$ cat src/rtl/bp_pkg.sv
// Shared types for the branch-predictor update scheduler.
// No logic; types only.
// No flow control of its own.
package bp_pkg;

    // One resolved branch/jump event as written into the predictor tables.
    typedef struct packed {
        logic [31:0] pc;
        logic [31:0] target;
        logic        taken;
        logic        is_jump;
    } bp_update_t;

    // IDLE: nothing queued; SHARE: queued work but lookups still served;
    // OFFER: head entry owns the table port until accepted.
    typedef enum logic [1:0] {
        IDLE  = 2'd0,
        SHARE = 2'd1,
        OFFER = 2'd2
    } sched_state_e;

endpackage

$ cat src/rtl/bp_update_fifo.sv
// Circular queue of resolution events, DEPTH entries of bp_update_t.
// Write visible at head one cycle after push; head is a combinational read.
// Caller must not push when full or pop when empty; such requests are ignored.
module bp_update_fifo
    import bp_pkg::*;
#(
    parameter int DEPTH = 4
) (
    input  logic                         clk,
    input  logic                         rst_n,
    input  logic                         push_vld,
    input  bp_update_t                   push_dat,
    input  logic                         pop_vld,
    output bp_update_t                   head_dat,
    output logic [$clog2(DEPTH+1)-1:0]   count,
    output logic                         full,
    output logic                         empty
);

    localparam int PTR_W = $clog2(DEPTH);
    localparam int CNT_W = $clog2(DEPTH + 1);
    localparam logic [CNT_W-1:0] DEPTH_C = CNT_W'(DEPTH);

    bp_update_t             mem_q [DEPTH];
    bp_update_t             mem_d [DEPTH];
    logic [PTR_W-1:0]       wr_ptr_q, wr_ptr_d;
    logic [PTR_W-1:0]       rd_ptr_q, rd_ptr_d;
    logic [CNT_W-1:0]       cnt_q, cnt_d;
    logic                   push_ok;
    logic                   pop_ok;

    assign full     = (cnt_q == DEPTH_C);
    assign empty    = (cnt_q == '0);
    assign count    = cnt_q;
    assign head_dat = mem_q[rd_ptr_q];
    assign push_ok  = push_vld & ~full;
    assign pop_ok   = pop_vld & ~empty;

    // Next pointers, occupancy and storage; pointers wrap naturally at DEPTH (power of 2).
    always_comb begin
        mem_d    = mem_q;
        wr_ptr_d = wr_ptr_q;
        rd_ptr_d = rd_ptr_q;
        cnt_d    = cnt_q;
        if (push_ok) begin
            mem_d[wr_ptr_q] = push_dat;
            wr_ptr_d        = wr_ptr_q + 1'b1;
        end
        if (pop_ok) begin
            rd_ptr_d = rd_ptr_q + 1'b1;
        end
        case ({push_ok, pop_ok})
            2'b10:   cnt_d = cnt_q + 1'b1;
            2'b01:   cnt_d = cnt_q - 1'b1;
            default: cnt_d = cnt_q;
        endcase
    end

    // State registers; storage is cleared so the head reads zero out of reset.
    always_ff @(posedge clk or negedge rst_n) begin
        if (!rst_n) begin
            for (int i = 0; i < DEPTH; i++) begin
                mem_q[i] <= '0;
            end
            wr_ptr_q <= '0;
            rd_ptr_q <= '0;
            cnt_q    <= '0;
        end else begin
            mem_q    <= mem_d;
            wr_ptr_q <= wr_ptr_d;
            rd_ptr_q <= rd_ptr_d;
            cnt_q    <= cnt_d;
        end
    end

endmodule

$ cat src/rtl/bp_update_scheduler.sv
// Queues EX branch resolutions and shares the predictor table port with fetch lookups.
// Enqueue-to-upd_valid is 2 cycles minimum; lookups may defer an update at most MAX_DEFER grants.
// res_ready drops when the queue is full (events then dropped, overflow_err set); upd_* held until upd_ready.
module bp_update_scheduler
    import bp_pkg::*;
#(
    parameter int DEPTH     = 4,
    parameter int MAX_DEFER = 3
) (
    input  logic                         clk,
    input  logic                         rst_n,
    input  logic                         res_valid,
    input  logic [31:0]                  res_pc,
    input  logic [31:0]                  res_target,
    input  logic                         res_taken,
    input  logic                         res_is_jump,
    output logic                         res_ready,
    input  logic                         lk_valid,
    output logic                         lk_grant,
    output logic                         upd_valid,
    output logic [31:0]                  upd_pc,
    output logic [31:0]                  upd_target,
    output logic                         upd_taken,
    output logic                         upd_is_jump,
    input  logic                         upd_ready,
    output logic [$clog2(DEPTH+1)-1:0]   q_count,
    output logic                         overflow_err
);

    localparam int CNT_W = $clog2(DEPTH + 1);
    localparam int DEF_W = $clog2(MAX_DEFER + 1);
    localparam logic [DEF_W-1:0] DEFER_MAX_C = DEF_W'(MAX_DEFER);
    localparam logic [DEF_W:0]   DEFER_LIM_C = (DEF_W + 1)'(MAX_DEFER);

    sched_state_e       state_q, state_d;
    logic [DEF_W-1:0]   defer_cnt_q, defer_cnt_d;
    logic               overflow_err_q, overflow_err_d;

    bp_update_t         enq_dat;
    bp_update_t         head_dat;
    logic [CNT_W-1:0]   fifo_cnt;
    logic [CNT_W-1:0]   cnt_after;
    logic               fifo_full;
    logic               fifo_empty;
    logic               enq;
    logic               deq;
    logic               defer_hit;

    assign enq_dat = '{pc: res_pc, target: res_target, taken: res_taken, is_jump: res_is_jump};

    bp_update_fifo #(
        .DEPTH (DEPTH)
    ) u_fifo (
        .clk      (clk),
        .rst_n    (rst_n),
        .push_vld (enq),
        .push_dat (enq_dat),
        .pop_vld  (deq),
        .head_dat (head_dat),
        .count    (fifo_cnt),
        .full     (fifo_full),
        .empty    (fifo_empty)
    );

    // Queue handshakes; res_ready ignores a same-cycle dequeue so it depends only on state.
    always_comb begin
        res_ready = rst_n & ~fifo_full;
        enq       = res_valid & res_ready;
        deq       = upd_valid & upd_ready & ~fifo_empty;
        cnt_after = fifo_cnt + CNT_W'(enq) - CNT_W'(deq);
        defer_hit = lk_valid && (({1'b0, defer_cnt_q} + 1'b1) >= DEFER_LIM_C);
    end

    // FSM state register.
    always_ff @(posedge clk or negedge rst_n) begin
        if (!rst_n) begin
            state_q <= IDLE;
        end else begin
            state_q <= state_d;
        end
    end

    // FSM next state: lookups keep the port until idle, deferral bound, or full queue.
    always_comb begin
        state_d = state_q;
        case (state_q)
            IDLE: begin
                if (enq) state_d = SHARE;
            end
            SHARE: begin
                if (!lk_valid || defer_hit || fifo_full) state_d = OFFER;
            end
            OFFER: begin
                if (deq) state_d = (cnt_after != '0) ? SHARE : IDLE;
            end
            default: state_d = IDLE;
        endcase
    end

    // FSM outputs: OFFER owns the table port outright, otherwise fetch gets it on request.
    always_comb begin
        upd_valid = (state_q == OFFER);
        lk_grant  = rst_n & lk_valid & (state_q != OFFER);
    end

    // Head entry is always presented; consumers qualify it with upd_valid.
    always_comb begin
        upd_pc      = head_dat.pc;
        upd_target  = head_dat.target;
        upd_taken   = head_dat.taken;
        upd_is_jump = head_dat.is_jump;
        q_count     = fifo_cnt;
    end

    // Deferral count: grows per granted lookup in SHARE, saturates, cleared on update accept.
    always_comb begin
        defer_cnt_d = defer_cnt_q;
        if ((state_q == OFFER) && deq) begin
            defer_cnt_d = '0;
        end else if ((state_q == SHARE) && lk_valid && (defer_cnt_q != DEFER_MAX_C)) begin
            defer_cnt_d = defer_cnt_q + 1'b1;
        end
    end

    // Sticky drop indicator, only reset clears it.
    always_comb begin
        overflow_err_d = overflow_err_q | (res_valid & ~res_ready);
        overflow_err   = overflow_err_q;
    end

    // Counter and error flag registers.
    always_ff @(posedge clk or negedge rst_n) begin
        if (!rst_n) begin
            defer_cnt_q    <= '0;
            overflow_err_q <= 1'b0;
        end else begin
            defer_cnt_q    <= defer_cnt_d;
            overflow_err_q <= overflow_err_d;
        end
    end

endmodule

$ cat config.mk
export PLATFORM = asap7
export DESIGN_NAME = bp_update_scheduler
export DESIGN_NICKNAME = d
export VERILOG_FILES = /design/src/rtl/bp_pkg.sv /design/src/rtl/bp_update_fifo.sv /design/src/rtl/bp_update_scheduler.sv
export SDC_FILE = /design/constraint.sdc
export NUM_CORES = 1
export LEC_CHECK = 0
export ABC_CLOCK_PERIOD_IN_PS = 330
export BUFFER_PORTS_ARGS = -buffer_cell BUFx2_ASAP7_75t_R
export CAP_MARGIN = 20
export CORE_ASPECT_RATIO = 1.1
export CORE_MARGIN = 1.2
export CORE_UTILIZATION = 32
export CORNER = TC
export CTS_CLUSTER_SIZE = 20
export DETAILED_ROUTE_END_ITERATION = 6
export GPL_TIMING_DRIVEN = 0
export SLEW_MARGIN = 0
export SYNTH_ARGS = -nofsm -noshare
export SYNTH_HDL_FRONTEND = slang
export SYNTH_SLANG_ARGS = --single-unit
$ cat constraint.sdc
# times in ps, capacitances in fF
create_clock -name clk -period 330 [get_ports clk]
set_input_delay 16.5 -clock clk [delete_from_list [all_inputs] [get_ports clk]]
set_output_delay 16.5 -clock clk [all_outputs]
set_load 1 [all_outputs]
==> impl_metrics.py, run 1 <==
metrics = {
    "route": {
        "vias_per_cell": 6.723,
        "first_pass_iters": 4,
        "detail_route.iter0.violations": 311,
        "drt_drc_violations_left": 0,
        "final_antenna_net_count": 0,
        "wire_per_inst_um": 2.341,
        "via_count": 15870,
        "finalWirelength_um": 5524,
    },
    "global_routing": {
        "grt_pass1_wl_um": 8192,
        "grt_max_degree": 92,
        "grtUsagem3_pct": 17.48,
        "overflow": 0,
        "gr-max-usage-layer": "M2",
        "grtUsagem2_pct": 20.69,
        "track_usage_pct": 8.489,
        "grt_use_m4_pct": 1.917,
        "grt_pass1_vias": 14570,
    },
    "placement": {
        "dpl_cell_area_um2": 232.0,
        "place_ws_ps": -90.92,
        "dpl.hpwl_um": 3606,
        "place.gp.congestion": 0.5611,
        "dp.cells": 2050,
        "port-buffer-count": 143,
    },
    "worst_hold_path": {
        "hp-start": "res_target[5]",
        "min_path_type": "input pin to flip-flop",
    },
    "final_layout": {
        "final_layout_size_suffix_gt1_share_pct": 30.06,
        "multiInputGateArea_um2": 82.46,
        "finalNetCount": 2230,
        "fin_cells": 2360,
        "final_area_um2": 263.6,
        "layout_commonest_cell": "BUFx2",
        "seqCellArea_um2": 104.6,
        "fillers": 3115,
        "final_core_util_pct": 42.08,
        "area_delta_synth_final_pct": 29.92,
        "antenna_cells": 0,
        "layout_common_cells": "BUFx2, AO21x1, NOR2x1",
    },
    "clock_tree": {
        "numCtsBuffers": 18,
        "clk_path_buf_depth": 3,
        "worstSkewPairLatency_ps": 89,
        "clkTransAtPathRegs_ps": 18,
        "cts_tree": "built",
        "cts.root.buffer_cell": "BUFx8",
        "cts_max_level": 1,
        "cts.sinks": 276,
    },
    "logic_synthesis": {
        "ys_seq_elements": 276,
        "synth.distinct_cells": 25,
        "ys_seq_area_share_pct": 51.56,
        "syn-cell-area_um2": 202.9,
        "avgSynthCellArea_um2": 0.1413,
        "yosysWarningCount": 1,
        "netlist_instances": 1436,
        "synth_async_sr_flop_share_pct": 100.0,
        "ys.flop_type": "DFFASRHQNx1",
    },
    "timing": {
        "post-route-min-period_ps": 334.5,
        "fin_ws_ps": -4.471,
        "rsz0062_at_grt": "true",
        "relSlewSlack_pct": 40.69,
        "slew_violations": 0,
        "fmax_ghz": 2.990,
        "setup_viol": 25,
        "fin_setup_tns_ps": -54.50,
        "worst_clock_skew_ps": 8.932,
        "finalCritPeriodShare_pct": 101.4,
        "hold_ws_ps": 3.276,
        "hold_viol": 0,
        "worst_pin_slew_ps": 189.8,
    },
    "outcome": {
        "violations": "negative setup slack",
        "status": "finished with violations",
    },
    "worst_setup_path": {
        "critPathCaptureType": "primary output",
        "setup.worst_path.start": "u_fifo.rd_ptr_q[1]$_DFFE_PN0P_",
        "critical_path_required_ps": 314,
        "critPathKind": "flip-flop to primary output",
        "crit_path_cell_trace": "INVx2 > BUFx6f > BUFx4f > OA211x2 > AO21x1 > BUFx3",
        "rr_startpoint": "u_fifo.count[0]$_DFFE_PN0P_",
        "critPathSlowestCell": "DFFASRHQNx1",
        "path_max_fanout": 10,
        "cp-start-kind": "flip-flop",
        "critPathArrivalTime_ps": 318,
        "max_stage_delay_ps": 64,
    },
    "floorplan": {
        "initial_core_util_pct": 32.39,
        "fp.coreArea_um2": 626.5,
        "ios": 144,
        "die_w_um": 26.41,
        "fp-row-count": 97,
        "die_h_um": 28.81,
        "dieArea_um2": 760.9,
    },
    "power": {
        "ir_worst_vdd_uv": 6108,
        "p_leak_nw": 176.3,
        "powerDensity_nw_per_um2": 22880,
        "post-layout-total-power_mw": 6.033,
    },
    "job": {
        "max-cap-violations": 0,
    },
}
worst max-delay path, delay by kind of cell, from the launching register on:
family                 cells  cell delay [ps]
AOI/OAI and AO/OA          2               68
buffers and inverters      4               91
DFF                        1               64
per-layer routing:
layer	wire length, um	up-vias	part of all wire [%]
M6	0	0	0
M2	2148	8944	39
M5	134	0	2.4
M1	-	5792	-
M4	540	118	9.8
M3	2700	1012	49
M7	0	-	0
path summary, 6_finish.rpt:
check	end	slack, ps	depth (start not counted)
worst max-delay path	upd_is_jump	-4	6
worst min-delay path	u_fifo.mem_q[205]$_DFFE_PN0P_	3	5
worst max register to register	u_fifo.mem_q[134]$_DFFE_PN0P_	9	8
worst min register to register	overflow_err$_DFF_PN0_	75	2
max in group asynchronous	u_fifo.mem_q[228]$_DFFE_PN0P_	232	4
min in group asynchronous	u_fifo.mem_q[31]$_DFFE_PN0P_	12	4
final cells by class:
cell class,instances,area share (%)
tap,194,2.146
tie,276,4.579
multi-input combinational,907,31.28
buffer,103,4.651
inverter,149,2.478
clock buffer,26,2.467
clock inverter,1,0.1327
timing repair buffer,428,12.58
sequential,276,39.69
sequential cells by signal, indices dropped and copies added (netlist names):
register and flops:
state_q 2, u_fifo.mem_q 264, overflow_err 1, u_fifo.rd_ptr_q 2, u_fifo.count 3, defer_cnt_q 2
u_fifo.wr_ptr_q 2
synth_stat cells, drive strengths merged (2+ instances only):
cell         n  area share (%)
OA21         4            0.20
DFFASRHQN  276              52
OR4          3            0.15
NOR2       330              14
AO21       396              17
OA211       68             3.9
BUF        103             4.6
AND3         7            0.30
INV        149             3.2
NAND2       70             3.0
XNOR2        7            0.55
AND2         8            0.40
OAI21        2            0.11
OR3          6            0.26
OR2          3            0.13
where the power goes:
group	internal, mW	switching (mW)
Clock	0.411	0.353
Sequential	1.72	0.409
Combinational	1.75	1.39
Total	3.88	2.15
cells by family after synthesis:
logic type / share of synthesized area (%)
buffers and inverters: 7.810
other: 0.02155
flip-flops: 51.56
AO/OA/AOI/OAI: 21.41
XOR/XNOR: 0.5532
AND/OR/NAND/NOR: 18.64
timing repair:
| item | in CTS | in global routing |
|---|---|---|
| pin swaps | 0 | 1 |
| cloned | 3 | 1 |
| hold buffers | 276 | 1 |
| endpoints found under the hold margin | 362 | 1 |
| endpoints found under the setup margin | 94 | 83 |
| setup buffers | 1 | 1 |
Power figures use the tool's default switching activity.
==> run 2, diff against run 1 <==
- ABC_CLOCK_PERIOD_IN_PS: 330 -> 320
- SETUP_SLACK_MARGIN: unset -> 15.0
- clock period: 330 -> 320 ps (I/O delays scaled with it)
==> run 2 against run 1 <==
  * The flow still finishes with violations (negative setup slack)
  * Largest cell class unchanged
  * Setup slack worse by 9.9 ps
  * Critical endpoint is now upd_target[8]
  * Via count down 1.1%
  * Hold slack worse by 2.2 ps
==> impl_metrics.py, run 2 (synthesis results as in run 1) <==
metrics = {
    "worst_setup_path": {
        "cp-start-kind": "flip-flop",
        "path_common_cell": "BUFx12f",
        "setup.worst_path.start": "u_fifo.rd_ptr_q[0]$_DFFE_PN0P_",
        "rr_startpoint": "u_fifo.count[0]$_DFFE_PN0P_",
        "max_stage_delay_ps": 59,
        "ff2ff_path_depth": 7,
        "path_max_fanout": 10,
        "r2r-end": "u_fifo.mem_q[140]$_DFFE_PN0P_",
        "crit_path_cell_trace": "BUFx6f > BUFx12f > BUFx12f > NAND2x1 > OA211x2 > AO21x1 > BUFx3",
        "regToRegSetupSlack_ps": 19,
        "critPathSlowestCell": "DFFASRHQNx1",
        "critPathKind": "flip-flop to primary output",
        "critical_path_required_ps": 304,
        "critPathArrivalTime_ps": 318,
        "critPathCaptureType": "primary output",
    },
    "final_layout": {
        "fin_cells": 2312,
        "antenna_cells": 0,
        "layout_commonest_cell": "AO21x1",
        "largest_reg_flops": 264,
        "layout_common_cells": "AO21x1, BUFx2, NOR2x1",
        "top_register": "u_fifo.mem_q",
        "final_layout_size_suffix_gt1_share_pct": 28.47,
        "finalNetCount": 2182,
        "area_delta_synth_final_pct": 28.38,
        "final_core_util_pct": 41.58,
    },
    "floorplan": {
        "dieArea_um2": 760.9,
        "die_w_um": 26.41,
        "ios": 144,
        "die_h_um": 28.81,
        "fp.coreArea_um2": 626.5,
        "fp-row-count": 97,
        "initial_core_util_pct": 32.39,
    },
    "timing": {
        "rsz0062_at_grt": "true",
        "relSlewSlack_pct": 26.85,
        "fmax_ghz": 2.991,
        "hold_viol": 0,
        "post-route-min-period_ps": 334.4,
        "worst_pin_slew_ps": 234.1,
        "fin_ws_ps": -14.38,
        "worst_clock_skew_ps": 7.793,
        "setup_viol": 66,
        "fin_setup_tns_ps": -608.9,
        "finalCritPeriodShare_pct": 104.5,
        "slew_violations": 0,
    },
    "global_routing": {
        "grt_pass1_wl_um": 8161,
        "track_usage_pct": 8.479,
        "grt_max_degree": 92,
        "overflow": 0,
        "grt_pass1_vias": 14330,
    },
    "worst_hold_path": {
        "hp-start": "res_pc[27]",
        "whs_path_depth": 5,
        "min_path_type": "input pin to flip-flop",
        "holdPathEnd": "u_fifo.mem_q[259]$_DFFE_PN0P_",
    },
    "clock_tree": {
        "cts.sinks": 276,
        "numCtsBuffers": 18,
        "clkTransAtPathRegs_ps": 18,
        "cts_tree": "built",
        "cts.root.buffer_cell": "BUFx8",
        "cts_max_level": 1,
        "clk_path_buf_depth": 3,
        "worstSkewPairLatency_ps": 89,
    },
    "power": {
        "p_leak_nw": 173.9,
        "powerDensity_nw_per_um2": 23410,
        "ir_worst_vdd_uv": 6252,
    },
    "route": {
        "first_pass_iters": 4,
        "finalWirelength_um": 5479,
        "top_layer": "M5",
        "drt_drc_violations_left": 0,
        "wl_m4_um": 528,
        "wl_m3_um": 2673,
        "detail_route.iter0.violations": 308,
        "via_count": 15700,
        "wire_per_inst_um": 2.370,
        "wl_m2_um": 2151,
        "final_antenna_net_count": 0,
        "vias_per_cell": 6.790,
    },
    "outcome": {
        "violations": "negative setup slack",
        "status": "finished with violations",
    },
    "placement": {
        "port-buffer-count": 143,
        "dp.cells": 2050,
        "dpl.hpwl_um": 3606,
        "place.gp.congestion": 0.5611,
    },
    "job": {
        "max-cap-violations": 0,
    },
}
## run 2: changes by cell type in the layout (fill, tap and decap cells not counted), sizes merged
cell  change
BUF      -48
## run 2: final cells by class
| type | instances | area, um2 |
|---|---|---|
| Inverter | 149 | 6.532 |
| Timing Repair Buffer | 380 | 29.95 |
| Multi-Input combinational cell | 907 | 82.41 |
| Buffer | 103 | 12.42 |
| Clock buffer | 26 | 6.503 |
| Tie cell | 276 | 12.07 |
| Tap cell | 194 | 5.657 |
| Clock inverter | 1 | 0.3499 |
| Fill cell | 3094 | 366.0 |
| Sequential cell | 276 | 104.6 |
## run 2: critical path, delay by kind of cell, from the launching register on
family / cells / cell delay [ps]
DFF: 1 / 59
AOI/OAI and AO/OA: 2 / 63
buffers and inverters: 4 / 92
and+or+nand+nor: 1 / 9
## run 2: how the worst max path moves through the flow
| stage | slack (ps) | end |
|---|---|---|
| 6_report | -14 | upd_target[8] |
| 5_1_grt | -30 | upd_target[1] |
| 4_1_cts | -16 | upd_pc[30] |
| 3_5_place_dp | -100 | u_fifo.mem_q[159]$_DFFE_PN0P_ |
| 3_3_place_gp | -568 | u_fifo.mem_q[212]$_DFFE_PN0P_ |
| 2_1_floorplan | 53 | u_fifo.mem_q[68]$_DFFE_PN0P_ |
## run 2: power breakdown
part           switching [mW]  internal [mW]
Clock                   0.364          0.424
Sequential              0.421           1.77
Combinational            1.41           1.71
## run 2: metrics by stage
| step | power (mW) | hold WS [ps] | area, um2 | setup slack (ps) |
|---|---|---|---|---|
| after floorplan | 4.364 | -5.163 | 215.0 | 52.99 |
| after global placement | 5.052 | 42.21 | 231.0 | -568.4 |
| after detailed placement | 5.072 | 41.24 | 232.0 | -100.4 |
| after CTS | 6.116 | 0.2518 | 259.8 | -15.78 |
| after global routing | 6.326 | 0.09835 | 260.5 | -29.55 |
| final | 6.100 | 1.118 | 260.5 | -14.38 |
## run 2: metal layers
layer	GRT usage, %	up-vias
M3	17.41	1021
M2	20.87	8866
M4	1.791	115
M1	-	5696
M5	1.275	0
M7	0	-
M6	0	0
## run 2: what timing repair did
item                                    in CTS  in global routing
setup buffers                                2                  2
pin swaps                                    0                  0
hold endpoints to repair                   362                150
hold buffers                               223                  4
endpoints found under the setup margin     310                175
cloned                                       5                  0
